==> src/rtl/fib_pkg.sv <==
// Shared types for the generalised Fibonacci sequencer: FSM state codes and run mode.
package fib_pkg;

    typedef logic [1:0] state_t;

    localparam state_t IDLE = 2'd0;
    localparam state_t RUN  = 2'd1;
    localparam state_t DONE = 2'd2;

    typedef enum logic {
        FIB_MODE_SINGLE = 1'b0,
        FIB_MODE_STREAM = 1'b1
    } mode_t;

endpackage

==> src/rtl/fib_seq_dp.sv <==
// Fibonacci datapath: a = F(k), b = F(k+1), term counter k and the sticky
// overflow flag, driven by load/advance strobes from the controller.
module fib_seq_dp #(
    parameter int INPUT_WIDTH  = 6,
    parameter int OUTPUT_WIDTH = 32
) (
    input  logic                    clk,
    input  logic                    rst_n,
    input  logic                    load,
    input  logic                    advance,
    input  logic [OUTPUT_WIDTH-1:0] seed0,
    input  logic [OUTPUT_WIDTH-1:0] seed1,
    input  logic [INPUT_WIDTH-1:0]  n_last,
    output logic [OUTPUT_WIDTH-1:0] a,
    output logic [INPUT_WIDTH-1:0]  k,
    output logic                    overflow
);

    logic [OUTPUT_WIDTH-1:0] b;
    logic [OUTPUT_WIDTH:0]   sum;
    logic                    in_range;

    assign sum = {1'b0, a} + {1'b0, b};

    // The sum being produced is F(k+2); a carry only counts if that term is
    // part of this run. One extra bit keeps k+2 from wrapping near the top of n.
    assign in_range = ({1'b0, k} + (INPUT_WIDTH + 1)'(2)) <= {1'b0, n_last};

    // NOTE: all state here is updated with non-blocking assignments so a and b
    // swap/advance on the same edge without ordering hazards.
    always_ff @(posedge clk or negedge rst_n) begin
        if (!rst_n) begin
            a        <= '0;
            b        <= '0;
            k        <= '0;
            overflow <= 1'b0;
        end else if (load) begin
            a        <= seed0;
            b        <= seed1;
            k        <= '0;
            overflow <= 1'b0;
        end else if (advance) begin
            a <= b;
            b <= sum[OUTPUT_WIDTH-1:0];
            k <= k + INPUT_WIDTH'(1);
            if (sum[OUTPUT_WIDTH] && in_range) begin
                overflow <= 1'b1;
            end
        end
    end

endmodule

==> src/rtl/fib_seq.sv <==
// Generalised Fibonacci sequencer with programmable seeds: single-result mode or
// streaming F(0)..F(n) over a valid/ready handshake with backpressure.
module fib_seq
    import fib_pkg::*;
#(
    parameter int INPUT_WIDTH  = 6,
    parameter int OUTPUT_WIDTH = 32
) (
    input  logic                    clk,
    input  logic                    rst_n,
    input  logic                    go,
    input  logic [INPUT_WIDTH-1:0]  n,
    input  logic [OUTPUT_WIDTH-1:0] seed0,
    input  logic [OUTPUT_WIDTH-1:0] seed1,
    input  logic                    mode,
    input  logic                    out_ready,
    output logic                    out_valid,
    output logic                    out_last,
    output logic [OUTPUT_WIDTH-1:0] result,
    output logic [INPUT_WIDTH-1:0]  term_idx,
    output logic                    overflow,
    output logic                    busy,
    output logic                    done
);

    state_t                  state;
    mode_t                   mode_r;
    logic [INPUT_WIDTH-1:0]  n_r;
    logic [OUTPUT_WIDTH-1:0] result_r;
    logic [OUTPUT_WIDTH-1:0] a;
    logic [INPUT_WIDTH-1:0]  k;
    logic                    running;
    logic                    stream_run;
    logic                    at_last;
    logic                    step;
    logic                    accept;
    logic                    advance;
    logic                    finish;

    assign running    = (state == RUN);
    assign stream_run = running && (mode_r == FIB_MODE_STREAM);
    assign at_last    = (k == n_r);
    // A step is taken every RUN cycle in single mode, only on a handshake in stream mode.
    assign step       = running && ((mode_r == FIB_MODE_SINGLE) || out_ready);
    assign accept     = go && !running;
    assign advance    = step && !at_last;
    assign finish     = step && at_last;

    assign busy      = running;
    assign out_valid = stream_run;
    assign out_last  = stream_run && at_last;
    assign result    = stream_run ? a : result_r;
    assign term_idx  = k;

    fib_seq_dp #(
        .INPUT_WIDTH (INPUT_WIDTH),
        .OUTPUT_WIDTH(OUTPUT_WIDTH)
    ) u_dp (
        .clk     (clk),
        .rst_n   (rst_n),
        .load    (accept),
        .advance (advance),
        .seed0   (seed0),
        .seed1   (seed1),
        .n_last  (n_r),
        .a       (a),
        .k       (k),
        .overflow(overflow)
    );

    always_ff @(posedge clk or negedge rst_n) begin
        if (!rst_n) begin
            state    <= IDLE;
            mode_r   <= FIB_MODE_SINGLE;
            n_r      <= '0;
            result_r <= '0;
            done     <= 1'b0;
        end else if (accept) begin
            state  <= RUN;
            mode_r <= mode_t'(mode);
            n_r    <= n;
            done   <= 1'b0;
        end else if (finish) begin
            state    <= DONE;
            result_r <= a;
            done     <= 1'b1;
        end
    end

endmodule

==> config.mk <==
export PLATFORM = asap7
export DESIGN_NAME = fib_seq
export DESIGN_NICKNAME = d
export VERILOG_FILES = /design/src/rtl/fib_pkg.sv /design/src/rtl/fib_seq_dp.sv /design/src/rtl/fib_seq.sv
export SDC_FILE = /design/constraint.sdc
export NUM_CORES = 1
export LEC_CHECK = 0
export BUFFER_PORTS_ARGS = -buffer_cell BUFx2_ASAP7_75t_R
export CAP_MARGIN = 0
export CORE_ASPECT_RATIO = 1.4
export CORE_MARGIN = 3
export CORE_UTILIZATION = 55
export CORNER = BC
export DETAILED_ROUTE_END_ITERATION = 6
export PLACE_DENSITY_LB_ADDON = 0.12
export SYNTH_ARGS = -nofsm -noshare
export SYNTH_HDL_FRONTEND = slang
export SYNTH_SLANG_ARGS = --single-unit
==> constraint.sdc <==
# times in ps, capacitances in fF
create_clock -name clk -period 819 [get_ports clk]
set_input_delay 122.85 -clock clk [delete_from_list [all_inputs] [get_ports clk]]
set_output_delay 122.85 -clock clk [all_outputs]
set_load 5 [all_outputs]
# After elaboration in Yosys (flattened, before gate mapping)
# Index checks and enable logic that the tools add are counted.
dict set report word_totals {
  register_bits 113
  out_inout_bits 43
  memories 0
  latch_bits 0
  rom_bits 0
  inputBits 75
  mem_bits_rw 0
}
dict set report op_classes {
  mux 14
  order_cmp 1
  eq_ne 2
  n_bitwise 2
  shift 0
  n_reduce_logical 15
  multipliers 0
  add_sub_neg 3
  div_mod_pow 0
}
# cell n
set op_table {}
lappend op_table {{32-bit two-way mux} 5}
lappend op_table {{32-bit by 32-bit adder with 33-bit output} 1}
lappend op_table {{6-bit two-way mux} 2}
lappend op_table {{6-bit by 2-bit adder with 7-bit output, second input constant} 1}
lappend op_table {{7-bit by 6-bit <= comparator with 1-bit output} 1}
lappend op_table {{1-bit logical AND} 7}
lappend op_table {{6-bit by 1-bit adder with 6-bit output, second input constant} 1}
lappend op_table {{6-bit == test} 1}
lappend op_table {{2-bit nonzero test} 3}
lappend op_table {{1-bit two-way mux} 5}
lappend op_table {{2-bit two-way mux} 2}
lappend op_table {{2-bit AND reduction} 2}
lappend op_table {{2-bit by 1-bit == test with 1-bit output, second input constant} 1}
lappend op_table {{1-bit zero test} 2}
lappend op_table {{1-bit inverter} 2}
lappend op_table {{1-bit logical OR} 1}

# Logic depth before layout (Yosys ltp)
# Gate-level depths: netlist of run 1.
dict set report depth {
  ltp_word 6
  mapped_depth 12
}

# Modules after synthesis
# A second synthesis of run 1 with hierarchy kept.
dict set report hier_totals {
  cells_unflattened 1077
  area_unflattened_um2 139.137
}
# mod cells_per_inst area_each_um2 n_inst seq_area_each_um2
set modules_own_cells {}
lappend modules_own_cells {fib_seq_dp 792 102.556 1 26.915}
lappend modules_own_cells {fib_seq 285 36.581 1 15.542}

# Worst setup path after synthesis of run 1
# Ideal clock, no wire load.
dict set report synth_timing {
  kind {flip-flop to output port}
  from {reg u_dp.k[5]}
  to {out out_last}
  setup_slack_ps 510.2
  t_arrival_ps 186.0
  stages_incl_launch_ff 7
  path_cell_list {DFFASRHQNx1 -> INVx1 -> AND2x2 -> OR5x1 -> OR3x1 -> BUFx3 -> NOR2x1}
}
dict set report synth_via {
  elab_chain_len 2
}
# item line_no
set synth_rtl {}
lappend synth_rtl {{start: declaration} fib_seq_dp.sv:15} ;# output logic [INPUT_WIDTH-1:0] k,
lappend synth_rtl {{start signal: assignment} fib_seq_dp.sv:45} ;# k <= k + INPUT_WIDTH'(1);
lappend synth_rtl {{6-bit == test} fib_seq.sv:42} ;# assign at_last = (k == n_r);
lappend synth_rtl {{1-bit logical AND} fib_seq.sv:51} ;# assign out_last = stream_run && at_last;
lappend synth_rtl {{end: declaration} fib_seq.sv:18} ;# output logic out_last,
# No other way between the ends.

# Worst setup path in the final report of run 1
dict set report layout_timing {
  from {reg state[1]}
  to {out result[13]}
}
dict set report layout_via {
  elab_chain_len 3
}
# item line_no
set layout_rtl {}
lappend layout_rtl {{start: declaration} fib_seq.sv:26} ;# state_t state;
lappend layout_rtl {{start signal: assignment} fib_seq.sv:73} ;# state <= IDLE;
lappend layout_rtl {{start signal: assignment} fib_seq.sv:79} ;# state <= RUN;
lappend layout_rtl {{start signal: assignment} fib_seq.sv:84} ;# state <= DONE;
lappend layout_rtl {{2-bit by 1-bit == test with 1-bit output} fib_seq.sv:40} ;# assign running = (state == RUN);
lappend layout_rtl {{1-bit logical AND} fib_seq.sv:41} ;# assign stream_run = running && (mode_r == FIB_MODE_STREAM);
lappend layout_rtl {{32-bit two-way mux} fib_seq.sv:52} ;# assign result = stream_run ? a : result_r;
lappend layout_rtl {{end: declaration} fib_seq.sv:19} ;# output logic [OUTPUT_WIDTH-1:0] result,
# No other way between the ends.

==> results of run 1 <==
==> sequential cells by signal, indices dropped and copies added, names as in the netlist <==
register	cells
result_r	32
u_dp.a	32
u_dp.b	32
n_r	6
u_dp.k	6
state	2
mode_r	1
u_dp.overflow	1
==> worst paths after layout <==
check / slack [ps] / to / start
worst min-delay path: 39 / u_dp.overflow$_DFFE_PN0P_ / u_dp.overflow$_DFFE_PN0P_
max in group asynchronous: 598 / state[1]$_DFFE_PN0P_ / rst_n
min in group asynchronous: 93 / u_dp.a[14]$_DFFE_PN0P_ / rst_n
worst min register to register: 39 / u_dp.overflow$_DFFE_PN0P_ / u_dp.overflow$_DFFE_PN0P_
worst max-delay path: 429 / result[13] / state[1]$_DFFE_PN0P_
worst max register to register: 449 / u_dp.b[10]$_DFFE_PN0P_ / u_dp.k[2]$_DFFE_PN0P_
==> Yosys cell counts, drive strengths merged, types with 2 or more instances <==
library cell and number:
DFFASRHQN 112, AND2 74, BUF 74, AO21 71
INV 63, NAND2 56, OA21 49, AOI21 46
XOR2 42, NOR2 40, MAJ 39, AO221 31
XNOR2 29, AO32 27, OAI21 27, AND3 26
OR2 25, OA211 18, OR3 9, NAND3 6
OA31 5, AND4 3, AO211 3, OA22 2
==> cell type report <==
type	count	area, µm²
multi-input combinational	636	70.92
inverter	63	2.756
tap	128	3.732
timing repair buffer	120	8.792
fill	1261	81.08
clock inverter	7	0.9331
tie	112	4.899
sequential	112	42.46
clock buffer	9	0.9185
==> routing by layer <==
layer / track usage / up-vias / wire (µm) / share of wire
M7: 0 / - / 0 / 0
M6: 0 / 0 / 0 / 0
M5: 0.03360 / 2 / 166 / 0.058
M4: 0.03005 / 92 / 300 / 0.10
M3: 0.1579 / 463 / 1401 / 0.49
M2: 0.1575 / 4939 / 988 / 0.35
M1: - / 3264 / - / -
==> kinds of logic (layout without fill, tap and decap cells) <==
group,after synthesis,after routing,synth area share
other,1,112,0.0003589
AND/OR/NAND/NOR,243,243,0.1800
flip-flops,112,112,0.3483
buffers and inverters,137,199,0.06950
AO/OA/AOI/OAI,282,282,0.2642
adder cells (fa/ha/maj),40,40,0.04366
XOR/XNOR,71,71,0.09390
==> cells in the final DEF, fill, tap and decap left out, drive strengths merged, types with 2 or more instances in the layout <==
| cell type | instances |
|---|---|
| AO211 | 3 |
| NOR2 | 40 |
| OA22 | 2 |
| AO221 | 31 |
| OAI21 | 27 |
| AND2 | 74 |
| DFFASRHQN | 112 |
| AO32 | 27 |
| AO21 | 71 |
| TIEHI | 112 |
| OA31 | 5 |
| AOI21 | 46 |
| OA21 | 49 |
| XOR2 | 42 |
| AND3 | 26 |
| NAND3 | 6 |
| MAJ | 39 |
| INV | 69 |
| XNOR2 | 29 |
| BUF | 129 |
| AND4 | 3 |
| NAND2 | 56 |
| OA211 | 18 |
| OR3 | 9 |
| OR2 | 25 |
==> through the flow <==
step                      utilization  setup WS (ps)  instances
final                          0.6255          428.7       1187
after global routing           0.6255          417.9       1187
after CTS                      0.6255          426.2       1187
after detailed placement       0.6169          410.6       1171
after global placement         0.6169          413.0       1171
after floorplan                     -          510.2        997
==> impl_metrics.csv, run 1 <==
group,metric,value,unit
status,status,"completed",
clock_tree,cts.hold.buffers_added,0,
yosys,synth_top_area_share,0.3483,
die,die-width,18.58,µm
clock_tree,cts.sinks,112,
critical_path,endpoint_kind,"output port",
sta,hold_viol_final,0,
yosys,synth_area_per_cell,0.1376,µm²
yosys,yosys-top-cells-area,"DFFASRHQNx1 (35%), XOR2x2 (5.4%), AND2x2 (5.3%)",
cells_and_area,diodes,0,
placed_design,place_hpwl,2.139,mm
routing,num_vias,8760,
critical_path,worstPathRequired,696,ps
clock_tree,htree_levels,3,
clock_tree,cts_tree,"built",
critical_path,worst_path_most_repeated_cell,"INVx1",
routing,first_iter_violations,172,
sta,setup_viol,0,
critical_path,worstPathCellList,"INVx1 -> OR3x1 -> INVx1 -> AOI21x1 -> BUFx2",
critical_path,critical_path_class,"reg -> out",
yosys,synth_ff_type,"DFFASRHQNx1",
yosys,yosys.area.top_type,"DFFASRHQNx1",
cells_and_area,postLayoutCellArea,135.4,µm²
cells_and_area,fin_nets,1130,
placed_design,dpl-instance-area,133.6,µm²
cells_and_area,area_growth,11.09,%
routing,antenna_left,0,
die,initial_core_util,0.5630,
routing,drt_pass1_iterations,4,
clock_tree,cts_max_path_buffers,2,
clock_tree,cts_setup_buffers,0,
yosys,netlist_area,121.9,µm²
clock_tree,clockRootBuffer,"BUFx4",
sta,slew_violations,0,
routing,totalWireLength,2.858,mm
placed_design,io_buffers,117,
die,coreArea,216.5,µm²
clock_tree,cts_resized,0,
critical_path,worstPathMaxFanout,20,
yosys,yosysSeqAreaShare,0.3483,
yosys,yosys_warnings,1,
run,cap_violations,0,
die,die_h,23.61,µm
yosys,ys_seq_elements,112,
clock_tree,clock_latency,55,ps
critical_path,crit_buf_inv,3,
global_routing,grt_overflow,0,
critical_path,cp.depth,5,
clock_tree,clk_pin_slew,26,ps
worst_hold_path,hold_depth,1,
critical_path,reg2reg_depth,7,
worst_hold_path,hp-class,"reg -> reg",
yosys,synthCells,886,
critical_path,critPathArrivalTime,267,ps
critical_path,critPathMaxStageDelay,74,ps
sta,post-route-period-util,0.4765,
die,rows,64,
critical_path,critical_path.top_delay_family,"buffers and inverters",
sta,fin_skew,5.640,ps
sta,rsz0062_at_grt,"false",
sta,tns,0,ps
sta,hold_ws,39.23,ps
placed_design,place_congestion,0.5656,
cells_and_area,layout-drive-gt1-share,0.3985,
sta,relSlewSlack,0.3322,
clock_tree,cts_buffers,9,
routing,viasPerCell,7.380,
sta,worst_pin_slew,213.7,ps
sta,period_minus_slack,390.3,ps
global_routing,grtUsageTotal,0.07777,
critical_path,slowest_stage,"INVx1",
critical_path,start_kind,"flop",
yosys,ys_types,39,
global_routing,grt_max_degree,70,
die,dieArea,438.8,µm²
yosys,async_reset_ff_frac,1.000,
die,ioPinCount,118,
routing,wire_per_inst,2.408,µm
sta,fmax,2.562,GHz
routing,drc,0,
global_routing,grt_pass1_vias,8036,
global_routing,grt_pass1_wl,4.347,mm
Power of run 1 is not shown: default switching activity piles up to over one toggle a cycle in this logic, so the estimate is an artifact.
==> inputs of run 2 (changes only) <==
==> constraint.sdc (replaced) <==
# times in ps, capacitances in fF
create_clock -name clk -period 370 [get_ports clk]
set_input_delay 55.5 -clock clk [delete_from_list [all_inputs] [get_ports clk]]
set_output_delay 55.5 -clock clk [all_outputs]
set_load 5 [all_outputs]
==> run 2 against run 1 <==
Against the previous run: cell area is 1.6% higher; clock skew is 0.27 ps lower; setup slack worse by 380 ps; first-iteration DRC count stayed put.
==> impl_metrics.csv, run 2 (synthesized netlist as in run 1, its figures left out) <==
group,metric,value,unit
worst_hold_path,hp-class,"in -> reg",
routing,first_iter_violations,172,
clock_tree,cts_resized,0,
critical_path,worstPathRequired,411,ps
cells_and_area,postLayoutCellArea,137.5,µm²
clock_tree,cts_max_path_buffers,2,
routing,num_vias,8843,
die,rows,64,
sta,period_minus_slack,326.2,ps
global_routing,grtUsageTotal,0.07944,
clock_tree,cts_tree,"built",
sta,fin_skew,5.371,ps
clock_tree,cts.hold.buffers_added,0,
sta,fmax,3.066,GHz
die,dieArea,438.8,µm²
cells_and_area,final_common_cell,"BUFx2",
routing,wl_m3,1.456,mm
placed_design,io_buffers,117,
global_routing,grt_pass1_wl,4.426,mm
sta,tns,0,ps
critical_path,critPathArrivalTime,367,ps
clock_tree,clock_latency,55,ps
die,coreArea,216.5,µm²
global_routing,grt_overflow,0,
routing,viasPerCell,7.375,
routing,drt_pass1_iterations,4,
sta,rsz0062_at_grt,"false",
cells_and_area,final_util,0.6353,
cells_and_area,layout_common_cells,"BUFx2 (117), DFFASRHQNx1 (112), TIEHIx1 (112)",
status,status,"completed",
routing,antenna_left,0,
clock_tree,clk_pin_slew,28,ps
placed_design,dpl-instance-area,134.8,µm²
clock_tree,htree_levels,3,
placed_design,place_congestion,0.5469,
sta,setup_viol,0,
clock_tree,cts_setup_buffers,0,
critical_path,worstPathMaxFanout,4,
routing,wire_per_inst,2.428,µm
sta,hold_viol_final,0,
sta,relSlewSlack,0.5412,
critical_path,endpoint_kind,"flop",
cells_and_area,layout-drive-gt1-share,0.4052,
critical_path,critical_path.top_delay_family,"compound AO/OA/AOI/OAI gates",
sta,post-route-period-util,0.8816,
clock_tree,cts_buffers,9,
sta,slew_violations,0,
critical_path,critical_path_class,"reg -> reg",
die,ioPinCount,118,
die,die-width,18.58,µm
routing,m4_wirelength,309,µm
routing,totalWireLength,2.911,mm
critical_path,crit_buf_inv,1,
die,initial_core_util,0.5630,
cells_and_area,fin_nets,1142,
cells_and_area,filler_cell_count,1275,
cells_and_area,reg.largest.list,"result_r: 32 flops, u_dp.a: 32 flops, u_dp.b: 32 flops",
die,die_h,23.61,µm
sta,worst_pin_slew,146.8,ps
critical_path,slowest_stage,"DFFASRHQNx1",
clock_tree,clockRootBuffer,"BUFx4",
run,cap_violations,0,
routing,wl_m2,983,µm
cells_and_area,area_growth,12.83,%
cells_and_area,diodes,0,
critical_path,worstPathCellList,"INVx1 -> FAx1 -> MAJx2 -> OA211x2 -> OA31x2 -> OA21x2 -> OA211x2 -> OA31x2 -> OA21x2 -> XOR2x2 -> AO32x1 -> AO21x2",
placed_design,place_hpwl,2.246,mm
routing,drc,0,
global_routing,grt_max_degree,69,
clock_tree,cts.sinks,112,
critical_path,start_kind,"flop",
global_routing,grt_pass1_vias,8251,
critical_path,critPathMaxStageDelay,51,ps
[run 2: routing by layer]
metal / track usage / vias up / share of wire
M7: 0 / - / 0
M6: 0 / 0 / 0
M5: 0.03270 / 0 / 0.056
M4: 0.03068 / 82 / 0.11
M3: 0.1652 / 448 / 0.50
M2: 0.1577 / 5026 / 0.34
M1: - / 3287 / -
[run 2: final cells by class]
cell class | count | area [µm²] | share of cell area
Multi-Input combinational cell | 636 | 70.92 | 0.5156
Sequential cell | 112 | 42.46 | 0.3087
Timing Repair Buffer | 132 | 10.02 | 0.07283
Tie cell | 112 | 4.899 | 0.03562
Tap cell | 128 | 3.732 | 0.02714
Inverter | 63 | 2.756 | 0.02004
Clock inverter | 7 | 1.837 | 0.01336
Clock buffer | 9 | 0.9185 | 0.006679
[run 2: final timing paths]
path / depth (start not counted) / slack [ps] / startpoint / end
max reg2reg: 12 / 44 / u_dp.a[1]$_DFFE_PN0P_ / u_dp.b[26]$_DFFE_PN0P_
max: 12 / 44 / u_dp.a[1]$_DFFE_PN0P_ / u_dp.b[26]$_DFFE_PN0P_
min reg2reg: 1 / 39 / result_r[5]$_DFFE_PN0P_ / result_r[5]$_DFFE_PN0P_
max in group asynchronous: 2 / 268 / rst_n / u_dp.a[8]$_DFFE_PN0P_
min in group asynchronous: 1 / 14 / rst_n / result_r[14]$_DFFE_PN0P_
min: 2 / 10 / seed0[2] / u_dp.a[2]$_DFFE_PN0P_
[run 2: through the flow]
stage / std cells / hold WS, ps / setup slack [ps]
global route: 1199 / 6.070 / 35.33
floorplan: 997 / 36.87 / 64.66
CTS: 1199 / 8.949 / 44.64
global placement: 1183 / 38.36 / 53.36
detailed placement: 1183 / 39.01 / 50.40
finish: 1199 / 9.958 / 43.81
[run 2: worst register-to-register path: stages, from the launching register on]
cell and delay [ps]:
DFFASRHQNx1 51, INVx1 21, FAx1 24, MAJx2 27, OA211x2 24, OA31x2 21, OA21x2 20, OA211x2 27
OA31x2 22, OA21x2 19, XOR2x2 25, AO32x1 18, AO21x2 13
Power of run 2 is left out for the same reason.
